<file path="src/rtl/bounce_gen.sv">
// bounce_gen: emulates a bouncing mechanical button from a clean level; define BOUNCE_GEN_RELEASE_BOUNCE_EN to bounce releases too
module bounce_gen #(
    parameter int unsigned BOUNCE_CYCLES = 50,
    parameter logic [15:0] LFSR_SEED     = 16'hACE1
) (
    input  logic       clk,
    input  logic       rst,
    input  logic       cmd_i,
    output logic       but_o,
    output logic       busy_o,
    output logic [7:0] edge_cnt_o
);
    typedef enum logic {IDLE, BOUNCE} state_t;
    localparam logic [15:0] SEED     = (LFSR_SEED == 16'h0000) ? 16'h0001 : LFSR_SEED;
    localparam logic [15:0] CNT_INIT = 16'(BOUNCE_CYCLES - 1);
`ifdef BOUNCE_GEN_RELEASE_BOUNCE_EN
    localparam bit REL_BOUNCE = 1'b1;
`else
    localparam bit REL_BOUNCE = 1'b0;
`endif
    state_t      state, state_n;
    logic        lvl, lvl_n, tgt, tgt_n, but_n, busy_n;
    logic        change, fast, start, abort, settle;
    logic [15:0] cnt, cnt_n, lfsr, lfsr_n;
    logic [7:0]  edge_n;
    // state register: every piece of state, including registered outputs, updates here
    always_ff @(posedge clk) begin
        if (rst) begin
            state      <= IDLE;
            lvl        <= 1'b0;
            tgt        <= 1'b0;
            cnt        <= 16'd0;
            lfsr       <= SEED;
            but_o      <= 1'b0;
            busy_o     <= 1'b0;
            edge_cnt_o <= 8'd0;
        end else begin
            state      <= state_n;
            lvl        <= lvl_n;
            tgt        <= tgt_n;
            cnt        <= cnt_n;
            lfsr       <= lfsr_n;
            but_o      <= but_n;
            busy_o     <= busy_n;
            edge_cnt_o <= edge_n;
        end
    end
    // next-state: open/restart a window, settle instantly (no window or unbounced release), abort, or finish
    always_comb begin
        change  = (state == IDLE) && (cmd_i != lvl);
        fast    = change && (BOUNCE_CYCLES == 0 || (!REL_BOUNCE && !cmd_i));
        start   = (change && !fast) || ((state == BOUNCE) && (cmd_i != tgt) && (REL_BOUNCE || cmd_i));
        abort   = (state == BOUNCE) && (cmd_i != tgt) && !REL_BOUNCE && !cmd_i;
        settle  = (state == BOUNCE) && (cmd_i == tgt) && (cnt == 16'd0);
        state_n = start ? BOUNCE : (fast || abort || settle) ? IDLE : state;
        lvl_n   = (fast || abort || settle) ? cmd_i : lvl;
        tgt_n   = (start || fast || abort) ? cmd_i : tgt;
        cnt_n   = start ? CNT_INIT : ((state == BOUNCE) && (cnt != 16'd0)) ? cnt - 16'd1 : cnt;
        lfsr_n  = {1'b0, lfsr[15:1]} ^ (lfsr[0] ? 16'hB400 : 16'h0000);
    end
    // outputs: noise while bouncing, settled level otherwise; toggle count restarts with each window
    always_comb begin
        but_n  = (state_n == BOUNCE) ? lfsr[0] : lvl_n;
        busy_n = (state_n == BOUNCE);
        edge_n = (start || fast) ? {7'd0, but_n ^ but_o}
               : ((but_n != but_o) && (edge_cnt_o != 8'hFF)) ? edge_cnt_o + 8'd1 : edge_cnt_o;
    end
endmodule

</file>
<file path="config.mk">
export PLATFORM = ihp-sg13g2
export DESIGN_NAME = bounce_gen
export DESIGN_NICKNAME = d
export VERILOG_FILES = /design/src/rtl/bounce_gen.sv
export SDC_FILE = /design/constraint.sdc
export NUM_CORES = 1
export LEC_CHECK = 0
export BUFFER_PORTS_ARGS = -buffer_cell sg13g2_buf_2
export CAP_MARGIN = 30
export CORE_MARGIN = 20
export CORE_UTILIZATION = 50
export CTS_CLUSTER_SIZE = 6
export DETAILED_ROUTE_END_ITERATION = 6
export PLACE_DENSITY = 0.81
export SLEW_MARGIN = 20
export SYNTH_ARGS = -nofsm -noshare
export SYNTH_HDL_FRONTEND = slang
export SYNTH_SLANG_ARGS = --single-unit
export TNS_END_PERCENT = 1
</file>
<file path="constraint.sdc">
create_clock -name clk -period 2.8 [get_ports clk]
set_clock_uncertainty 0.05 [all_clocks]
set_input_delay 0.42 -clock clk [delete_from_list [all_inputs] [get_ports clk]]
set_output_delay 0.42 -clock clk [all_outputs]
set_load 0.005 [all_outputs]
</file>
==> flow_results.org, run 1 <==
** Final layout
- Compared with the post-synthesis result, the final layout area differs by 14.83%.
- Measured on the finished design, the core utilization comes to 0.6047.
- Most frequent cells in the layout :: dfrbpq_1, tiehi, nor2_1
- The net count of the finished layout is approximately 280.
- The number of antenna diodes in the final layout is 0.
- Fill count :: between 300 and 400
- Summing all flip-flop and latch instances after layout gives 2156 um^2.
- Combined area of the multi-input logic cells :: 1504 um^2
- Of the cells placed in the final design, the portion with a size suffix greater than 1 is 0.09541.

** Routing
- The first TritonRoute pass finished after 6 iterations.
- WL per Instance :: between 15 and 20 um
- Dividing the detail-routed via count by the number of cells gives 5.572.
- The routed design has about 5400 um of wire.
- The first routing iteration left 67 violations.
- Once detail routing completed, the nets flagged for antenna violations numbered 0.
- Detailed-route DRC error count :: 0
- Detailed-route via count :: ~1600

** Clock network
- Register clock-pin slew on the reported worst setup and hold paths :: approximately 0.040 ns
- Post-CTS repair changed the size of 0 cells.
- Post-CTS Setup Repair Bufs :: 0
- Total of hold buffers inserted after clock tree synthesis :: 0
- Root cell of the clock tree :: buf_4
- CTS built an H-tree with a depth of 3.
- Number of buffers created by CTS :: 9
- Count of clock tree sinks :: 44
- TritonCTS built the clock tree.
- Max Buffers Root-to-Sink :: 2
- Worst skew pair latency :: approximately 0.23 ns

** STA
- Setup slack after layout :: approximately 1.2 ns
- The count of final hold-check violations is 0.
- Tightest Pin Transition :: roughly 0.36 ns
- Final clock period utilization by the worst path :: 0.5756
- The count of pins over their slew limit was 0.
- Setup repair after global routing left no endpoint under its margin.
- Worst slew margin relative to its limit :: 0.8583
- Maximum operating frequency :: roughly 620 MHz
- The max-fanout violation count came to 0.
- Tmin final :: roughly 1.6 ns
- Final setup viols :: 0
- Hold_ws :: 0.2107 ns
- Adding up every negative setup slack in the final design gives 0 ns.

** Die
- For this configuration, the core starts out at a cell density of 0.5266.
- Well-tap cell count :: 0
- DIE HEIGHT :: roughly 130 um
- 13 I/O pins were placed.
- The die is around 130 um wide.
- The die covers ~16000 um^2.
- Total number of placement rows :: 22
- Core area :: slightly above 7000 um^2

** Synth
- The average instance in the mapped netlist occupies 17.70 um^2.
- Synthesis handed over a netlist of 215 instances.
- The most used flip-flop cell after synthesis is dfrbpq_1.
- Syn. warnings :: 1
- Counting flops and latches in the post-synthesis netlist gives 44.
- Counting distinct cell types in the post-synthesis netlist gives 32.
- Yosys attributes the largest share of cell area to dfrbpq_1, a21oi_1, nor2_1, xnor2_1, o21ai_1.
- The share of synthesized area in the top cell type comes to 0.5665.
- Cell area after synthesis :: about 3800 um^2
- Summed over all instances, the cell type with the most area after synthesis is dfrbpq_1.
- Of the synthesized area, sequential elements account for 0.5665.

** Placed design
- Prior to clock tree synthesis, the placed netlist has a worst setup slack of roughly 1.2 ns.
- Half-perimeter wire length after detailed placement :: around 4100 um
- Total of buffers placed on input and output ports :: 12
- The congestion estimate from routability-driven global placement came to 0.4630.

** Global route
- After global routing the overflow that remains totals 0.
- Global-route wire length before repair :: 9158 um
- Vias in the first global route :: approximately 1600
- Across every metal layer, demand over resource in global routing totals 0.05148.
- The initial antenna violation count came to 0.
- Entering global routing, the biggest net connects 9 pins.

** Critical path
- The worst register-to-register path has a setup slack of ~1.2 ns.
- The worst register-to-register path has a depth of 6.
- Data arrives at the worst endpoint at around 1.6 ns.
- Nature of the critical path startpoint :: register
- For the worst setup path, the data required time is around 2.8 ns.
- In this run the worst path has a maximum fanout of 5.
- The worst setup path is captured at a register.
- Worst Path Class, Setup :: reg -> reg

** Pwr
- Power Dens Cells :: about 280 nW/um^2
- The analysis attributes to cell leakage a power of 191.4 nW.
- After layout, the design draws a total of between 1 and 1.5 mW.
- Max rail drop VDD :: about 2.5 mV

** Outcome
- Outcome :: finished clean

** Min path
- The min-delay analysis places its worst path in the category reg -> reg.
- Along the worst hold path, the cell count comes to 1.

** Flow run
- Across the run, the number of max-cap violations was 0.
-- registers in the layout, summed over array words and instances (netlist names) --
name	count
lfsr	16
state	1
but_o	1
tgt	1
edge_cnt_o	8
lvl	1
cnt	16
-- worst max-delay path: stages (launching register included) --
cell	delay, ns
dfrbpq_1	0.22
or4_1	0.26
nor4_2	0.18
nand4_1	0.24
nand4_1	0.13
nand2_1	0.18
a221oi_1	0.20
-- per-stage QoR --
stage	area (um^2)	std cells
floorplan	4117	258
global placement	4217	270
detailed placement	4217	270
CTS	4369	283
global route	4369	283
finish	4369	283
-- cell usage after synthesis, drive strengths merged (5+ instances only) --
master,n
nor3,8
nor2,20
buf,8
nand2,13
a221oi,6
inv,13
nand2b,7
nand4,5
xnor2,8
dfrbpq,44
a21oi,17
o21ai,12
and2,7
or2,8
nand3,7
nor2b,10
-- cells by family (layout without fill, tap and decap cells) --
family / count (synthesis) / count (layout) / share of synthesized area
mux: 3 / 3 / 0.01431
simple gates: 97 / 97 / 0.2356
xor+xnor: 10 / 10 / 0.03815
compound gates: 39 / 39 / 0.1073
buf+inv: 21 / 46 / 0.03624
flops: 44 / 44 / 0.5665
other cells: 1 / 44 / 0.001907
-- power by group --
group	internal (mW)	total, mW	switching (mW)
sequential	0.871	0.882	0.0117
clock	0.122	0.260	0.138
combinational	0.0332	0.0822	0.0490
total	1.03	1.22	0.198
-- routing by layer --
metal | share of wire | routed length [um] | vias to the layer above | track usage
Metal5 | 0 | 0 | - | 0
Metal4 | 0.025 | 137 | 0 | 0
Metal3 | 0.42 | 2273 | 27 | 0.07379
Metal2 | 0.56 | 3008 | 690 | 0.1407
Metal1 | - | - | 860 | -
-- area by class of cell --
class	count	area share
multi-input combinational	149	0.3443
timing repair buffer	20	0.03821
sequential	44	0.4934
clock buffer	9	0.02990
inverter	13	0.01620
clock inverter	4	0.004983
tie	44	0.07309
-- final timing paths --
kind           start            end
max           cnt[2]  edge_cnt_o[3]
min          lfsr[4]        lfsr[3]
max reg2reg   cnt[2]  edge_cnt_o[3]
min reg2reg  lfsr[4]        lfsr[3]
Note: power is estimated with default switching activity, not from simulation.
==> run 2, diff against run 1 <==
clock period = 1.6 ns   (was 2.8 ns; I/O delays follow)
==> flow_results.org, run 2 (synthesis gave the netlist of run 1 again) <==
** Clock network
- In this run, CTS created clock tree buffers numbering 9.
- Root cell of the clock tree :: buf_4
- Count of clock tree sinks :: 44
- Worst skew pair latency :: between 0.2 and 0.25 ns
- Total of hold buffers inserted after clock tree synthesis :: 0
- H-tree levels :: 3
- Max Buffers Root-to-Sink :: 2
- TritonCTS built the clock tree.
- Clock-pin slew was measured on the worst setup and hold paths at 0.04 ns.

** Critical path
- The largest single stage delay on the critical path is about 0.24 ns.
- Traced cell by cell, the critical path runs through or4_1 -> nor3_2 -> a21o_2 -> nand4_1 -> a21oi_1 -> mux2_1.
- For the worst setup path, the data arrival time is around 1.6 ns.
- For the worst flop-to-flop path, the logic depth is 6.
- Critical Path Source :: cnt[7]
- Crit end category :: register
- The slowest stage of the critical path is the or4_1 cell.
- The startpoint identified for the worst register-to-register timing path is cnt[7].
- Required time worst endpoint :: between 1.5 and 2 ns
- Worst Path Class, Setup :: reg -> reg
- Biggest fanout along the worst timing path :: 6
- Nature of the critical path startpoint :: register
- Buffers and inverters on the worst path :: 0
- Worst reg2reg path endpoint :: edge_cnt_o[2]
- The critical path crosses 6 cells after its start point.
- Family with the most delay on the worst path :: simple AND/OR/NAND/NOR gates
- In this run the worst setup path terminates at edge_cnt_o[2].
- The setup check on the worst reg-to-reg path leaves a slack of between 0.06 and 0.07 ns.

** STA
- The max-fanout violation count came to 0.
- The worst path needs about 1.5 ns of the cycle, external delays included.
- Maximum operating frequency :: 650.8 MHz
- Final setup viols :: 0
- Dividing the final minimum period by the clock period gives 0.9603.
- Worst slew margin relative to its limit :: 0.9060
- Tightest Pin Transition :: approximately 0.24 ns
- Final max-slew violation count :: 0
- The count of final hold-check violations came to 0.
- Unrepaired setup endpoints after global routing :: yes

** Final layout
- Area occupied by registers :: around 2200 um^2
- Combined area of the multi-input logic cells :: between 1500 and 2000 um^2
- The largest registers in the layout are cnt x16, lfsr x16, edge_cnt_o x8.
- Most frequent cells in the layout :: tiehi, dfrbpq_1, nor2_1
- Ratio of cells with drive above 1 in the final layout :: 0.1150
- 0 antenna diodes ended up in the layout.
- Post-layout nets :: between 200 and 300
- Most common cell after layout, fill and taps aside :: tiehi
- Area added between synthesis and finish :: 16.17%
- Finished Layout Cells :: ~290
- After filler insertion, the fill cell instance count of the layout stands at between 300 and 400.

** Global route
- For this run, the total global-route usage over all layers was measured as 0.05078.
- Entering global routing, the biggest net connects 9 pins.
- The total overflow left after global routing is 0.
- Vias in the first global route :: 1644
- The initial antenna violation count is 0.
- The first global-routing pass estimated 9043 um of wire.

** Placed design
- Number of placed instances with taps included :: around 270
- During placement, the flow inserted port buffers numbering 12.
- Half-perimeter wire length after detailed placement :: roughly 4100 um
- Routability-driven placement finished with a final weighted congestion of approximately 0.46.

** Die
- Die width :: around 130 um
- Tap insertion was completed with 0 tapcells.
- In this run the standard cell core region covers about 7200 um^2.
- Total number of placement rows :: 22
- 13 I/O pins were placed.
- For this configuration, the core starts out at a cell density of 0.5266.
- From bottom edge to top edge, the die measures 127.2 um.
- Area of the die :: approximately 16000 um^2

** Routing
- Dividing the detail-routed wire length by the instance count gives roughly 19 um.
- Remaining antenna violation count :: 0
- The routed design has around 5500 um of wire.
- Metal4 routed wirelength :: between 200 and 250 um
- Detailed-route DRC error count :: 0
- Violation count after the first detailed-route iteration :: 93
- The highest metal layer carrying signal wires in the routed design is Metal4.
- Wire segments on Metal3 add up to ~2300 um in the final route.
- Detailed-route via count :: around 1600
- Detailed-route vias per instance :: between 5 and 6
- After detailed routing, the wire length on Metal2 is about 3000 um.
- The first detailed-routing pass took 4 iterations.

** Pwr
- For this design the static power due to leakage is ~190 nW.
- Total design power :: between 2 and 2.5 mW
- Max rail drop VDD :: around 4.5 mV
- Power Dens Cells :: 484.5 nW/um^2

** Min path
- Hold WC Path Type :: in -> reg
- In this run the most critical hold path is launched from rst.

** Flow run
- Max-cap violations :: 0

** Outcome
- The run finished with clean final reports.
## run 2: timing repair
item | 4_1_cts | 5_1_grt
setup buffers | 0 | 0
resized for setup | 0 | 6
setup endpoints to repair | 0 | 8
## run 2: worst min-delay path by stage
stage	to	slack (ns)	cells after the start
3_3_place_gp	lfsr[3]	0.20	1
4_1_cts	lfsr[7]	0.17	2
2_1_floorplan	lfsr[14]	0.20	1
6_report	lfsr[7]	0.18	2
5_1_grt	lfsr[7]	0.18	2
3_5_place_dp	lfsr[4]	0.20	1
## run 2: report_power, final
group          internal, mW  switching [mW]
registers              1.52          0.0210
logic                0.0596          0.0850
clock network         0.214           0.237
total                  1.80           0.343
## run 2: stage by stage
| step | TNS (ns) | worst slack, ns | area [um^2] | util | hold slack [ns] |
|---|---|---|---|---|---|
| after global routing | -0.08054 | -0.03188 | 4420 | 0.6118 | 0.1770 |
| after floorplan | 0 | 0.1472 | 4117 | - | 0.1964 |
| after detailed placement | 0 | 0.05270 | 4246 | 0.5876 | 0.2027 |
| after CTS | 0 | 0.02977 | 4398 | 0.6087 | 0.1738 |
| final | 0 | 0.06348 | 4420 | 0.6118 | 0.1810 |
| after global placement | 0 | 0.1042 | 4246 | 0.5876 | 0.1992 |
## run 2: layer usage
layer,up-vias,GRT usage
Metal5,-,0
Metal4,0,0.0008870
Metal1,875,-
Metal2,690,0.1328
Metal3,41,0.07668
## run 2: worst register-to-register path: cells and delay by family, from the launching register on
family | cells | stage delay (ns)
multiplexers | 1 | 0.18
AND/OR/NAND/NOR | 3 | 0.65
flip-flops | 1 | 0.21
AO/OA/AOI/OAI | 2 | 0.33
## run 2: cell type report
type	count	share of cell area
clock buffer	9	0.02956
clock inverter	4	0.004926
inverter	13	0.01601
multi-input combinational	149	0.3440
sequential	44	0.4889
tie	44	0.07225
timing repair buffer	24	0.04433
==> run 3, diff against run 2 <==
BUFFER_PORTS_ARGS = unset   (was -buffer_cell sg13g2_buf_2)
CELL_PAD_IN_SITES_DETAIL_PLACEMENT = 0   (was unset)
CELL_PAD_IN_SITES_GLOBAL_PLACEMENT = 1   (was unset)
DONT_BUFFER_PORTS = 1   (was unset)
PLACE_DENSITY = 0.83   (was 0.81)
==> flow_results.org, run 3 (synthesis gave the netlist of run 1 again) <==
** STA
- The count of final hold-check violations was 0.
- Final clock period utilization by the worst path :: 0.9457
- The max-fanout violation count is 0.
- Worst slew margin relative to its limit :: 0.9044
- Subtracting the final worst setup slack from the clock period gives about 1.5 ns.
- Setup repair after global routing could not meet its margin everywhere.
- Setup violations remaining at the end of the flow were counted as 0.
- For this run, the top clock speed supported by timing is roughly 660 MHz.
- Tightest Pin Transition :: between 0.2 and 0.25 ns
- The count of pins over their slew limit came to 0.
- Setup slack after layout :: between 0.08 and 0.09 ns

** Critical path
- STA puts the critical path data required time at around 1.6 ns.
- The worst setup path is of the reg -> reg kind.
- WP data arrival :: ~1.5 ns
- The worst setup path is launched from a register.
- The worst setup path is captured at a register.
- In this run the worst path has a maximum fanout of 7.

** Pwr
- Of the total power, combinational logic draws 0.068.
- Net switching fraction of the power :: 0.1619
- Internal power consumption :: approximately 1.8 mW
- In this run the power density over the cells is around 490 nW/um^2.
- Sequential share of power :: 0.719
- Max rail drop VDD :: around 4 mV
- Leakage power figure :: 193.0 nW
- Of the total power, the clock network draws 0.214.
- Total design power :: 2.151 mW
- Summed over all nets, the switching power comes to approximately 0.35 mW.

** Flow run
- The tool flagged a number of max-cap violations equal to 0.

** Routing
- Remaining antenna violation count :: 0
- In the routed layout, each cell is associated on average with a via count of ~5.5.
- In the detailed route, the total length drawn on Metal3 is approximately 2400 um.
- Detailed-route via count :: between 1500 and 2000
- After detailed routing, the average wire length per cell comes to ~20 um.
- The first TritonRoute pass finished after 4 iterations.
- In this run, the number of DRC markers left after iteration 0 of detailed routing was 60.
- Summed over all layers, the routed wires come to between 5000 and 6000 um.
- Detailed-route DRC error count :: 0
- Wire segments on Metal4 add up to just under 80 um in the final route.
- In the final routing, the length of wire on Metal2 measures about 3200 um.

** Die
- The floorplan step set the die width to roughly 130 um.
- After floorplanning, the core was divided into 22 placement rows.
- 13 I/O pins were placed.
- After floorplanning, the core was sized to cover a little over 7000 um^2.
- Initial core utilization :: 0.5266
- Well-tap cell count :: 0
- Measured along the y axis, the die boundary spans approximately 130 um.
- Area of the die :: 16190 um^2

** Final layout
- The largest registers in the layout are cnt x16, lfsr x16, edge_cnt_o x8.
- Ratio of cells with drive above 1 in the final layout :: 0.06316
- Most frequent cells in the layout :: tiehi, dfrbpq_1, nor2_1
- At the end of the flow, the number of nets in the layout was 286.
- Relative to the synthesized area, the layout overhead comes to 16.21%.
- Antenna cells :: 0
- After filler insertion, the fill cell instance count of the layout stands at between 300 and 400.
- The library cell used most frequently in the layout, excluding fill and tap cells, is tiehi.

** Global route
- Across every metal layer, demand over resource in global routing totals 0.04925.
- Initial antenna violation count :: 0
- The first global-routing pass estimated between 8000 and 9000 um of wire.
- The number of global-route vias before repair is about 1500.
- After global routing the overflow that remains totals 0.
- Maximum number of pins on one net before global-route repair :: 26

** Clock network
- Register clock-pin slew on the reported worst setup and hold paths :: ~0.05 ns
- For the worst-skew pair, the clock arrives at the later sink with an insertion delay of between 0.2 and 0.25 ns.
- CTS built an H-tree with a depth of 3.
- Max Buffers Root-to-Sink :: 2
- Count of clock tree sinks :: 44
- CTS tree :: done
- In this run, CTS created clock tree buffers numbering 9.
- The tree is rooted in a buf_4.

** Placed design
- Once detailed placement completed, the half-perimeter wirelength came to between 3000 and 4000 um.
- Input and output buffers added on the ports amount to 0.
- At the placement stage, the worst setup path has a slack of around 0.05 ns.
- Routability-driven placement finished with a final weighted congestion of 0.4614.

** Min path
- The path class of the tightest hold or removal check is in -> reg.

** Outcome
- Outcome :: finished clean
## run 3: routing by layer
metal,share of wire,GRT usage
Metal2,0.56,0.1310
Metal4,0.014,0
Metal5,0.0036,0
Metal3,0.42,0.07334
## run 3: critical path, cell delays in order, from the launching register on
cell      delay, ns
dfrbpq_1       0.19
or4_1          0.26
nor4_2         0.18
a21o_2         0.18
and4_2         0.25
o21ai_1        0.09
a221oi_1       0.17
## run 3: timing repair
action / CTS / global route
hold endpoints to repair: 0 / 6
setup buffers: 0 / 7
setup endpoints to repair: 0 / 6
hold buffers: 0 / 6
resized for setup: 0 / 2
## run 3: cell type report
type / count / area [um^2] / area share
Sequential cell: 44 / 2157 / 0.4879
Tie cell: 44 / 319.3 / 0.07222
Clock buffer: 9 / 130.6 / 0.02954
Inverter: 13 / 70.76 / 0.01600
Multi-Input combinational cell: 149 / 1506 / 0.3406
Timing Repair Buffer: 22 / 215.9 / 0.04883
Clock inverter: 4 / 21.77 / 0.004924
## run 3: final timing paths
| path | from | endpoint | slack [ns] | depth (start not counted) |
|---|---|---|---|---|
| setup reg to reg | cnt[5] | edge_cnt_o[6] | 0.09 | 6 |
| setup / recovery | cnt[5] | edge_cnt_o[6] | 0.09 | 6 |
| hold / removal | rst | lfsr[10] | 0.06 | 1 |
| hold reg to reg | lfsr[4] | lfsr[3] | 0.21 | 1 |
## run 3: power by group through the flow
stage               registers (mW)  logic, mW  clock network, mW
floorplan                     1.56      0.113                  0
global placement              1.56      0.124                  0
detailed placement            1.56      0.123                  0
CTS                           1.55      0.124              0.474
global route                  1.55      0.163              0.514
finish                        1.55      0.145              0.460
## run 3: through the flow
stage | hold WS [ns] | instances | area (um^2) | setup TNS [ns] | utilization
after CTS | 0.006941 | 272 | 4269 | 0 | 0.5909
after global placement | 0.1951 | 259 | 4117 | 0 | 0.5698
final | 0.05752 | 285 | 4422 | 0 | 0.6120
after floorplan | 0.1964 | 258 | 4117 | 0 | -
after global routing | 0.04674 | 285 | 4422 | -0.01849 | 0.6120
after detailed placement | 0.1975 | 259 | 4117 | 0 | 0.5698
